==> src/rtl/tick_gen_pkg.sv <==
// Shared encodings and default sizing for the tick generator and its channels.
package tick_gen_pkg;

  localparam int unsigned CNT_W_DEF   = 28;
  localparam int unsigned DIV_RST_DEF = 2500000;

  typedef enum logic {
    MODE_PULSE  = 1'b0,
    MODE_TOGGLE = 1'b1
  } mode_e;

endpackage

==> src/rtl/tick_gen_chan.sv <==
// Single divider channel: active/shadow divisor, counter, toggle register and
// registered tick / clk_out outputs.
module tick_gen_chan
  import tick_gen_pkg::*;
#(
  parameter int unsigned CNT_W   = CNT_W_DEF,
  parameter int unsigned DIV_RST = DIV_RST_DEF
) (
  input  logic             clk,
  input  logic             rst,
  input  logic             en,
  input  logic             mode,
  input  logic             clr,
  input  logic             div_load,
  input  logic [CNT_W-1:0] div_in,
  output logic             tick,
  output logic             clk_out
);

  localparam logic [CNT_W-1:0] DIV_RST_V = CNT_W'(DIV_RST);
  localparam logic [CNT_W-1:0] ONE       = CNT_W'(1);

  logic [CNT_W-1:0] d, d_n;
  logic [CNT_W-1:0] s, s_n;
  logic [CNT_W-1:0] q, q_n;
  logic             t, t_n;
  logic             imm, imm_n;
  logic             tick_n, clk_out_n;

  always_comb begin
    d_n    = d;
    s_n    = s;
    q_n    = q;
    t_n    = t;
    imm_n  = 1'b0;
    tick_n = 1'b0;
    if (clr) begin
      q_n = '0;
      d_n = s;
    end else begin
      if (div_load) begin
        s_n   = div_in;
        imm_n = (d == '0) || !en;
      end
      // A load taken while stopped/idle is copied one cycle later; a terminal
      // count in that same cycle overrides it with the freshest divisor.
      if (imm) begin
        d_n = s;
      end
      if (en && (d != '0)) begin
        if (q >= d - ONE) begin
          q_n    = '0;
          tick_n = 1'b1;
          t_n    = ~t;
          d_n    = div_load ? div_in : s;
        end else begin
          q_n = q + ONE;
        end
      end else if (d == '0) begin
        q_n = '0;
      end
    end
    clk_out_n = (mode == MODE_TOGGLE) ? t_n : tick_n;
  end

  always_ff @(posedge clk) begin
    if (rst) begin
      d       <= DIV_RST_V;
      s       <= DIV_RST_V;
      q       <= '0;
      t       <= 1'b0;
      imm     <= 1'b0;
      tick    <= 1'b0;
      clk_out <= 1'b0;
    end else begin
      d       <= d_n;
      s       <= s_n;
      q       <= q_n;
      t       <= t_n;
      imm     <= imm_n;
      tick    <= tick_n;
      clk_out <= clk_out_n;
    end
  end

endmodule

==> src/rtl/tick_gen.sv <==
// Multi-channel programmable tick generator; one tick_gen_chan per channel,
// sharing reset and the phase-alignment clear.
module tick_gen
  import tick_gen_pkg::*;
#(
  parameter int unsigned N_CH    = 4,
  parameter int unsigned CNT_W   = CNT_W_DEF,
  parameter int unsigned DIV_RST = DIV_RST_DEF
) (
  input  logic                  clk,
  input  logic                  rst,
  input  logic [N_CH-1:0]       en,
  input  logic [N_CH-1:0]       mode,
  input  logic                  clr,
  input  logic [N_CH-1:0]       div_load,
  input  logic [N_CH*CNT_W-1:0] div_in,
  output logic [N_CH-1:0]       tick,
  output logic [N_CH-1:0]       clk_out
);

  for (genvar i = 0; i < N_CH; i++) begin : g_chan
    tick_gen_chan #(
      .CNT_W  (CNT_W),
      .DIV_RST(DIV_RST)
    ) u_chan (
      .clk     (clk),
      .rst     (rst),
      .en      (en[i]),
      .mode    (mode[i]),
      .clr     (clr),
      .div_load(div_load[i]),
      .div_in  (div_in[i*CNT_W +: CNT_W]),
      .tick    (tick[i]),
      .clk_out (clk_out[i])
    );
  end

endmodule
==> config.mk <==
export PLATFORM = asap7
export DESIGN_NAME = tick_gen
export DESIGN_NICKNAME = d
export VERILOG_FILES = /design/src/rtl/tick_gen_pkg.sv /design/src/rtl/tick_gen_chan.sv /design/src/rtl/tick_gen.sv
export SDC_FILE = /design/constraint.sdc
export NUM_CORES = 1
export LEC_CHECK = 0
export BUFFER_PORTS_ARGS = -buffer_cell BUFx4_ASAP7_75t_R
export CAP_MARGIN = 20
export CORE_MARGIN = 0.5
export CORE_UTILIZATION = 30
export CORNER = TC
export DETAILED_ROUTE_END_ITERATION = 10
export HOLD_SLACK_MARGIN = 3.0
export PLACE_DENSITY = 0.57
export REMOVE_ABC_BUFFERS = 1
export SYNTH_ARGS = -nofsm -noshare
export SYNTH_HDL_FRONTEND = slang
export SYNTH_SLANG_ARGS = --single-unit
==> constraint.sdc <==
# times in ps, capacitances in fF
create_clock -name clk -period 1020 [get_ports clk]
set_input_delay 102 -clock clk [delete_from_list [all_inputs] [get_ports clk]]
set_output_delay 102 -clock clk [all_outputs]
set_load 5 [all_outputs]
==> results.cfg, run 1 <==
[status]
outcome = finished clean

[sta]
fin_crit_sh = 0.7046
worstMarginPinSlew_ps = 220.1
hold_viol_final = 0
rsz0062_at_grt = false
slew_headroom = 0.3123
setup_viol = 0
maxSlewViolCount = 0
finClkSkew_ps = 10.89
setup_tns_ps = 0
hold-worst-slack_ps = 41.43
min_period_ps = 718.7
fmax_mhz = 1391

[yosys]
synth_largest_area_cell = DFFHQNx1
syn_area_um2 = 365.4
synth_cell_type_count = 41
synth_area_leaders = DFFHQNx1 (28%), XNOR2x2 (5.9%), NAND2x1 (5.7%)
ys_seq_elements = 352
seq_area_frac_synth = 0.2809
synth_top_cell_area_share = 0.2809
syn-mean-instance-area_um2 = 0.1220
ys_warn_count = 1
synth_cells = 2996

[finish]
instances_no_fill = 3258
n_antenna_cell = 0
layout.nets = 3048
drive_gt1_frac = 0.3135
area_delta_synth_final_pct = 4.641
fillers = 5641
final_common_cell = DFFHQNx1
final_cell_mix = DFFHQNx1 (352), NAND2x1 (240), INVx1 (229), AO21x1 (220), OA21x2 (167)

[global_route]
grt_overflow_total = 0
grt_pass1_wl_um = 12600
grt_pass1_vias = 23800
grt_max_degree = 105
grt_util_all_layers = 0.07416

[clock_network]
path_clk_slew_ps = 18
cts.repair.resized = 0
clock_path_buffers = 3
cts_setup_buffers = 0
cts_hold_buffers = 0
cts_buffers = 22
clock-sinks = 352
worstSkewPairLatency_ps = 99
h-tree-depth = 1
tritoncts = done
cts_root_buffer = BUFx8

[critical_path]
worstReg2RegStart = g_chan[0].u_chan.d[2]$_SDFF_PP0_
path_class = register to register
arrival_ps = 803
r2r_cells = 11
crit_fanout = 32
end_kind = register
reg2reg_slack_ps = 301
r2r_end = g_chan[0].u_chan.d[5]$_SDFF_PP1_
crit_path_start_kind = register
required_ps = 1104

[routing]
drtIter0Drc = 627
route.vias.total = 26560
totalWireLength_um = 8162
routedWlPerCell_um = 2.505
drt-pass1-iter-count = 4
drc = 0
final_antenna_net_count = 0
vias_per_cell = 8.153

[hold_path]
hold_path.class = input port to register
min_from = mode[0]
worst_hold_path.num_cells = 4
min_to = g_chan[0].u_chan.clk_out$_SDFF_PP0_

[run]
max_cap_viol_count = 0

[floorplanning]
dieArea_um2 = 1289
io_pins = 135
start_util = 0.3012
die_h_um = 35.90
num_rows = 129
die_w_um = 35.90
core_um2 = 1213

[placement]
dpl.hpwl_um = 5728
gp_congestion = 0.5607
dp_cells = 3220
port_buffers = 134

[power]
peakVddDrop_mv = 1.783
p_total_mw = 1.001
power_density_nw_per_um2 = 2618
p_leak_nw = 339.1
## through the flow
stage / instance area (um2) / util / worst slack, ps
global placement: 371.8 / 0.3065 / 316.3
global route: 382.3 / 0.3152 / 276.5
detailed placement: 372.0 / 0.3066 / 307.6
finish: 382.3 / 0.3152 / 301.3
CTS: 382.3 / 0.3152 / 307.1
floorplan: 347.0 / - / 277.4
## metal layers
layer	vias up	wire length [um]	GRT usage
M7	-	0	0
M6	0	0	0
M5	0	167	0.01076
M4	131	454	0.009481
M3	1008	3891	0.1481
M2	14900	3649	0.1905
M1	10520	-	-
## flip-flops by register name, indices dropped and copies added (netlist names)
signal                 cells
g_chan.u_chan.s          112
g_chan.u_chan.d          112
g_chan.u_chan.imm          4
g_chan.u_chan.clk_out      4
g_chan.u_chan.q          112
g_chan.u_chan.t            4
g_chan.u_chan.tick         4
## logic make-up after synthesis
| group | after synthesis | synth area share |
|---|---|---|
| simple gates | 1152 | 0.2985 |
| compound gates | 836 | 0.2668 |
| buf+inv | 481 | 0.07781 |
| flops | 352 | 0.2809 |
| xor+xnor | 163 | 0.07159 |
| fa+ha+maj | 12 | 0.004310 |
## report_power, final
group	switching (mW)	internal [mW]
Clock	0.159	0.205
Sequential	0.0305	0.430
Combinational	0.0859	0.0903
## synthesized netlist by cell type, drive strengths merged
| cell | instances |
|---|---|
| OA222 | 2 |
| AND3 | 154 |
| AOI22 | 20 |
| BUF | 250 |
| MAJ | 12 |
| OA33 | 1 |
| AND2 | 138 |
| INV | 231 |
| AO32 | 24 |
| OR4 | 51 |
| OR2 | 67 |
| AOI221 | 7 |
| AO31 | 5 |
| OR5 | 29 |
| AOI211 | 66 |
| AO221 | 31 |
| AND4 | 107 |
| XOR2 | 28 |
| NAND3 | 45 |
| OA221 | 2 |
| AO21 | 220 |
| XNOR2 | 135 |
| OA22 | 5 |
| OA21 | 167 |
| OA31 | 6 |
| OR3 | 144 |
| OA211 | 154 |
| OAI21 | 52 |
| AO211 | 7 |
| OAI22 | 4 |
| NOR2 | 127 |
| AO22 | 16 |
| NOR3 | 4 |
| AND5 | 46 |
| NAND2 | 240 |
| AOI21 | 47 |
| DFFHQN | 352 |
## worst max path at each step
| stage | to | cells past startpoint | slack, ps | start |
|---|---|---|---|---|
| 5_1_grt | g_chan[0].u_chan.d[5]$_SDFF_PP1_ | 11 | 276 | g_chan[0].u_chan.d[2]$_SDFF_PP0_ |
| 3_5_place_dp | g_chan[0].u_chan.d[5]$_SDFF_PP1_ | 11 | 308 | g_chan[0].u_chan.d[2]$_SDFF_PP0_ |
| 4_1_cts | g_chan[0].u_chan.d[10]$_SDFF_PP1_ | 11 | 307 | g_chan[0].u_chan.d[2]$_SDFF_PP0_ |
| 6_report | g_chan[0].u_chan.d[5]$_SDFF_PP1_ | 11 | 301 | g_chan[0].u_chan.d[2]$_SDFF_PP0_ |
| 2_1_floorplan | g_chan[1].u_chan.d[10]$_SDFF_PP1_ | 11 | 277 | g_chan[1].u_chan.d[5]$_SDFF_PP1_ |
| 3_3_place_gp | g_chan[0].u_chan.d[5]$_SDFF_PP1_ | 11 | 316 | g_chan[0].u_chan.d[2]$_SDFF_PP0_ |
## cell type report
cell class | count | area [um2] | share of cell area
tap | 323 | 9.419 | 0.02463
sequential | 352 | 102.6 | 0.2685
timing repair buffer | 151 | 15.47 | 0.04046
multi-input combinational | 2163 | 234.3 | 0.6128
inverter | 231 | 10.16 | 0.02658
clock inverter | 3 | 0.5395 | 0.001411
clock buffer | 35 | 9.798 | 0.02563
## critical path, cell delays in order (launching register included)
cell and delay [ps]:
DFFHQNx1 83, AND4x1 108, AND4x1 87, XNOR2x2 44, XNOR2x2 37, AO32x1 29, AO221x1 31, AOI21x1 17
OA21x2 89, AO21x1 48, BUFx3 49, AO221x1 45
Note: power is estimated with default switching activity, not from simulation.
==> inputs of run 2 (changes only) <==
--- a/config.mk
+++ b/config.mk
@@ -5,6 +5,7 @@
 export SDC_FILE = /design/constraint.sdc
 export NUM_CORES = 1
 export LEC_CHECK = 0
+export ABC_AREA = 1
 export BUFFER_PORTS_ARGS = -buffer_cell BUFx4_ASAP7_75t_R
 export CAP_MARGIN = 20
 export CORE_MARGIN = 0.5
==> constraint.sdc (replaced) <==
# times in ps, capacitances in fF
create_clock -name clk -period 730 [get_ports clk]
set_input_delay 73 -clock clk [delete_from_list [all_inputs] [get_ports clk]]
set_output_delay 73 -clock clk [all_outputs]
set_load 5 [all_outputs]
==> run 2 against run 1 <==
Net effect:
- register-to-register slack worse by 180 ps
- clock skew is 0.40 ps higher
- clock power is 41% higher
- global-route usage hardly changed
- combinational power is 34% higher
- fmax is 17% higher
- highest routed layer unchanged
- sequential power is 34% higher
- design area is 14% higher
- count of clock-buffer cells in the layout stayed put
- die area is 12% higher
- routed wire length is 9.9% higher
- utilization is 0.59 points higher
==> results.cfg, run 2 <==
[status]
outcome = finished clean

[floorplanning]
num_rows = 136
start_util = 0.3028
die_w_um = 38.00
dieArea_um2 = 1444
core_um2 = 1356
die_h_um = 38.00
io_pins = 135

[yosys]
synthAdderAreaFrac = 0.001598
synth_xor_area_frac = 0.04499
synth_largest_area_cell = DFFHQNx1
synth_area_leaders = DFFHQNx1 (25%), NOR2x1 (13%), AOI21x1 (9.9%)
synthTopCellsByCount = NOR2x1 (612), INVx1 (450), NAND2x1 (438)
ys.flop_type = DFFHQNx1
synth_cells = 3637
synth_cell_type_count = 42
syn-mean-instance-area_um2 = 0.1129
ys_seq_elements = 352
syn_area_um2 = 410.6
synth_most_common_cell = NOR2x1
synth_top_cell_area_share = 0.2500
synth_compound_area_frac = 0.2645
ys_warn_count = 1
synthSimpleGateAreaFrac = 0.3582
ys_async_sr_fraction = 0
synth_comb_area_leader = simple AND/OR/NAND/NOR gates
seq_area_frac_synth = 0.2500

[finish]
multiInputGateArea_um2 = 274.8
fillers = 6519
final_cell_mix = NOR2x1 (612), INVx1 (447), NAND2x1 (438), DFFHQNx1 (352), AOI21x1 (350)
drive_gt1_frac = 0.1743
area_delta_synth_final_pct = 6.054
reg_top3 = g_chan.u_chan.d x112, g_chan.u_chan.q x112, g_chan.u_chan.s x112
register_area_um2 = 102.6
final_common_cell = NOR2x1
n_antenna_cell = 0
layout.nets = 3793

[sta]
worstMarginPinSlew_ps = 208.8
min_period_ps = 611.7
rsz0062_at_grt = false
fin_crit_sh = 0.8380
setup_viol = 0
maxSlewViolCount = 0
hold_viol_final = 0
slew_headroom = 0.3477
setup_tns_ps = 0
layout_setup_ws_ps = 118.3
fmax_mhz = 1635
finClkSkew_ps = 11.29

[critical_path]
path_class = register to register
crit_fanout = 28
arrival_ps = 703
end_kind = register
crit_path_start_kind = register
required_ps = 821

[run]
max_cap_viol_count = 0

[routing]
drtIter0Drc = 339
drc = 0
vias_per_cell = 7.105
drt-pass1-iter-count = 4
totalWireLength_um = 8974
routedWlPerCell_um = 2.230
route.vias.total = 28590
final_antenna_net_count = 0

[placement]
place_ws_ps = 119.6
dpl.hpwl_um = 6681
port_buffers = 134
gp_congestion = 0.5627

[global_route]
grt_overflow_total = 0
grt_util_all_layers = 0.07408
grt_pass1_vias = 26380
grt_pass1_wl_um = 13950
grt_max_degree = 110

[clock_network]
cts_buffers = 24
clock-sinks = 352
worstSkewPairLatency_ps = 100
tritoncts = done
h-tree-depth = 1
clock_path_buffers = 3
cts.repair.resized = 0
path_clk_slew_ps = 16
cts_root_buffer = BUFx8
cts_setup_buffers = 0

[power]
power_density_nw_per_um2 = 3138
p_leak_nw = 394.0
peakVddDrop_mv = 1.788

[hold_path]
hold_path.class = input port to register
-- run 2: cell count changes in the layout (fill, tap and decap cells not counted), moves of 59 or more --
cell      delta
NOR2x1     +485
AOI21x1    +303
INVx1      +218
NAND2x1    +198
OAI21x1    +180
XNOR2x2    -129
OA211x2    -127
OA21x2     -115
AND4x1      -93
OR3x1       -84
XOR2x2      +80
AOI211x1    -61
AND3x1      -59
-- run 2: cells by family after synthesis --
kind of cell	Yosys count
AO/OA/AOI/OAI	978
XOR/XNOR	115
adder cells (fa/ha/maj)	5
buffers and inverters	620
flip-flops	352
AND/OR/NAND/NOR	1567
-- run 2: layout make-up --
class                      count  share of cell area
timing repair buffer         172             0.04011
sequential                   352              0.2357
multi-input combinational   2665              0.6311
clock buffer                  35             0.02190
inverter                     451             0.04553
tap                          341             0.02283
clock inverter                 8            0.002879
-- run 2: where the power goes --
part	internal [mW]	switching [mW]	total [mW]	leakage [nW]
Sequential	0.595	0.0221	0.617	77.7
Clock	0.281	0.232	0.514	15.9
Combinational	0.0921	0.143	0.236	300
Total	0.968	0.398	1.37	394
-- run 2: critical path, cell delays in order (launching register included) --
cell	delay (ps)
DFFHQNx1	67
NAND2x2	30
NOR2x2	33
NAND2x2	42
NOR2x2	30
NAND2x1	23
XNOR2x2	40
NOR2x1	11
NOR2x1	19
NAND3x1	22
NOR2x1	16
NAND2x1	14
NOR2x1	16
INVx1	20
AOI21x1	20
BUFx3	53
NAND2x2	60
XNOR2x2	51
AOI21x1	13
-- run 2: final timing paths --
check	start	endpoint	slack, ps	depth (start not counted)
max reg2reg	g_chan[1].u_chan.d[1]$_SDFF_PP0_	g_chan[1].u_chan.clk_out$_SDFF_PP0_	118	18
max	g_chan[1].u_chan.d[1]$_SDFF_PP0_	g_chan[1].u_chan.clk_out$_SDFF_PP0_	118	18
min reg2reg	g_chan[2].u_chan.s[13]$_SDFFE_PP1N_	g_chan[2].u_chan.d[13]$_SDFF_PP1_	61	2
min	rst	g_chan[1].u_chan.d[11]$_SDFF_PP0_	13	2
-- run 2: metal layers --
metal,global-route usage,routed length [um],vias to the layer above
M7,0,0,-
M6,0,0,0
M5,0.009090,169,0
M4,0.01038,413,132
M3,0.1560,4482,790
M2,0.1819,3908,15870
M1,-,-,11800
-- run 2: through the flow --
step | utilization | instance area, um2 | power [mW] | instances | hold WS (ps)
after floorplan | - | 397.2 | 0.8201 | 3468 | 63.48
after global placement | 0.3127 | 424.0 | 0.8716 | 3972 | 66.83
after detailed placement | 0.3127 | 424.0 | 0.8722 | 3972 | 67.31
after CTS | 0.3211 | 435.5 | 1.380 | 4024 | 3.016
after global routing | 0.3211 | 435.5 | 1.408 | 4024 | 7.825
final | 0.3211 | 435.5 | 1.367 | 4024 | 12.99
-- run 2: repair_timing --
item                                   in CTS  in global routing
endpoints found under the hold margin       5                  0
setup endpoints to repair                   0                  0
hold buffers                                9                  0
==> inputs of run 3 (changes only) <==
--- a/config.mk
+++ b/config.mk
@@ -5,7 +5,7 @@
 export SDC_FILE = /design/constraint.sdc
 export NUM_CORES = 1
 export LEC_CHECK = 0
-export ABC_AREA = 1
+export ABC_AREA = 0
 export BUFFER_PORTS_ARGS = -buffer_cell BUFx4_ASAP7_75t_R
 export CAP_MARGIN = 20
 export CORE_MARGIN = 0.5
@@ -13,7 +13,7 @@
 export CORNER = TC
 export DETAILED_ROUTE_END_ITERATION = 10
 export HOLD_SLACK_MARGIN = 3.0
-export PLACE_DENSITY = 0.57
+export PLACE_DENSITY = 0.59
 export REMOVE_ABC_BUFFERS = 1
 export SYNTH_ARGS = -nofsm -noshare
 export SYNTH_HDL_FRONTEND = slang
==> constraint.sdc (replaced) <==
# times in ps, capacitances in fF
create_clock -name clk -period 544 [get_ports clk]
set_input_delay 54.4 -clock clk [delete_from_list [all_inputs] [get_ports clk]]
set_output_delay 54.4 -clock clk [all_outputs]
set_load 5 [all_outputs]
==> run 3 against run 2 <==
Net effect:
- design area is 7.4% lower
- global-route usage grew 0.31 points
- clock skew shrank 1.5 ps
- critical endpoint is now g_chan[3].u_chan.d[6]$_SDFF_PP0_
- largest power group unchanged
- highest routed layer unchanged
==> results.cfg, run 3 (synthesis gave the netlist of run 1 again) <==
[floorplanning]
start_util = 0.3012
die_h_um = 35.90
io_pins = 135
die_w_um = 35.90
core_um2 = 1213
dieArea_um2 = 1289
num_rows = 129

[clock_network]
path_clk_slew_ps = 20
worstSkewPairLatency_ps = 99
cts_buffers = 23
clock_path_buffers = 3
tritoncts = done
cts_root_buffer = BUFx8
clock-sinks = 352
h-tree-depth = 1

[power]
p_leak_nw = 373.5
peakVddDrop_mv = 2.306
power_density_nw_per_um2 = 4650

[sta]
slew_headroom = 0.2059
min_period_ps = 531.5
hold-worst-slack_ps = 11.42
finClkSkew_ps = 9.796
setup_viol = 0
maxSlewViolCount = 0
setup_tns_ps = 0
hold_viol_final = 0
worstMarginPinSlew_ps = 254.1
layout_setup_ws_ps = 12.46
fmax_mhz = 1881
fin_crit_sh = 0.9771
rsz0062_at_grt = false

[critical_path]
required_ps = 620
crit_fanout = 26
cp_top_family = simple AND/OR/NAND/NOR gates
worst_path_most_repeated_cell = AND5x1
reg2reg_slack_ps = 12
worstReg2RegStart = g_chan[3].u_chan.d[12]$_SDFF_PP0_
path_cells = AND5x1 -> AND5x1 -> XNOR2x2 -> NOR3x1 -> OA211x2 -> AND4x1 -> AND5x1 -> OAI21x1 -> AND2x4 -> AO21x1 -> BUFx6f -> AOI211x1
path_class = register to register
end_kind = register
crit_slowest_cell = DFFHQNx1
cp_slowest_stage_delay_ps = 72
critPathBufInv = 1
r2r_cells = 12
crit_path_start_kind = register
r2r_end = g_chan[3].u_chan.d[6]$_SDFF_PP0_
arrival_ps = 608

[hold_path]
min_from = mode[1]
min_to = g_chan[1].u_chan.clk_out$_SDFF_PP0_
hold_path.class = input port to register
worst_hold_path.num_cells = 4

[finish]
drive_gt1_frac = 0.3668
layout.nets = 3288
final_cell_mix = DFFHQNx1 (351), NAND2x1 (240), INVx1 (229), AO21x1 (220), BUFx3 (171)
n_antenna_cell = 0
area_delta_synth_final_pct = 10.40
fin_util = 0.3325
final_common_cell = DFFHQNx1
reg_top3 = g_chan.u_chan.d x112, g_chan.u_chan.q x112, g_chan.u_chan.s x112

[routing]
final_antenna_net_count = 0
route.vias.total = 27490
drtIter0Drc = 679
routedWlPerCell_um = 2.414
totalWireLength_um = 8445
drt-pass1-iter-count = 4
drc = 0
vias_per_cell = 7.856

[placement]
port_buffers = 134
gp_congestion = 0.5684
place_ws_ps = 14.69
dpl.hpwl_um = 6189

[status]
outcome = finished clean

[global_route]
grt_overflow_total = 0
grt_pass1_wl_um = 13030
grt_util_all_layers = 0.07721
grt_max_degree = 93
grt_pass1_vias = 25100

[run]
max_cap_viol_count = 0
[run 3: cell types whose count changed in the layout (fill, tap and decap cells not counted), sizes merged, moves of 61 or more]
cell    previous run  this run
OAI21            232        52
OR3               60       144
AOI211             5        66
XNOR2              5       135
OA21              52       167
NAND2            449       240
AOI21            350        47
NOR2             625       127
XOR2             110        28
AND4              15       107
INV              457       238
BUF              207       420
OA211             27       154
[run 3: layout make-up]
type                       instances  area, um2
fill                            5677      809.7
multi-input combinational       2163      234.5
clock inverter                    10      1.764
sequential                       352      102.7
tap                              323      9.419
timing repair buffer             390      36.63
inverter                         231      10.16
clock buffer                      30      8.252
[run 3: worst min-delay path, stage by stage]
cell and delay (ps):
BUFx4 22, INVx1 10, AOI211x1 10, OA21x2 23
[run 3: repair_timing]
action                                  4_1_cts  5_1_grt
hold endpoints to repair                     50        0
resized for setup                             0        4
endpoints found under the setup margin        0       43
hold buffers                                 63        0
setup buffers                                 0        2
[run 3: routing by layer]
layer,global-route usage,vias up,wire length (um)
M7,0,-,0
M6,0,0,0
M5,0.01020,0,143
M4,0.01005,136,487
M3,0.1612,1033,4200
M2,0.1906,15310,3613
M1,-,11000,-
[run 3: worst max-delay path by stage]
stage	from	to	slack (ps)	depth (start not counted)
after floorplan	g_chan[1].u_chan.d[5]$_SDFF_PP1_	g_chan[1].u_chan.d[10]$_SDFF_PP1_	-199	11
after global placement	g_chan[2].u_chan.d[4]$_SDFF_PP0_	g_chan[2].u_chan.d[27]$_SDFF_PP0_	15	12
after detailed placement	g_chan[2].u_chan.d[4]$_SDFF_PP0_	g_chan[2].u_chan.d[27]$_SDFF_PP0_	15	12
after CTS	g_chan[2].u_chan.d[4]$_SDFF_PP0_	g_chan[2].u_chan.d[3]$_SDFF_PP0_	5	12
after global routing	g_chan[1].u_chan.d[3]$_SDFF_PP0_	g_chan[1].u_chan.d[15]$_SDFF_PP0_	2	15
final	g_chan[3].u_chan.d[12]$_SDFF_PP0_	g_chan[3].u_chan.d[6]$_SDFF_PP0_	12	12
[run 3: report_power, final]
group	switching (mW)	leakage, nW	total (mW)	internal (mW)
clock	0.311	14.3	0.643	0.332
sequential	0.0377	78.4	0.845	0.807
combinational	0.190	281	0.389	0.199
[run 3: stage by stage]
stage | cells | cell area [um2] | total power [mW]
2_1_floorplan | 2746 | 347.0 | 1.134
3_3_place_gp | 3393 | 388.2 | 1.249
3_5_place_dp | 3393 | 388.2 | 1.250
4_1_cts | 3496 | 402.8 | 1.888
5_1_grt | 3499 | 403.4 | 1.931
6_report | 3499 | 403.4 | 1.876
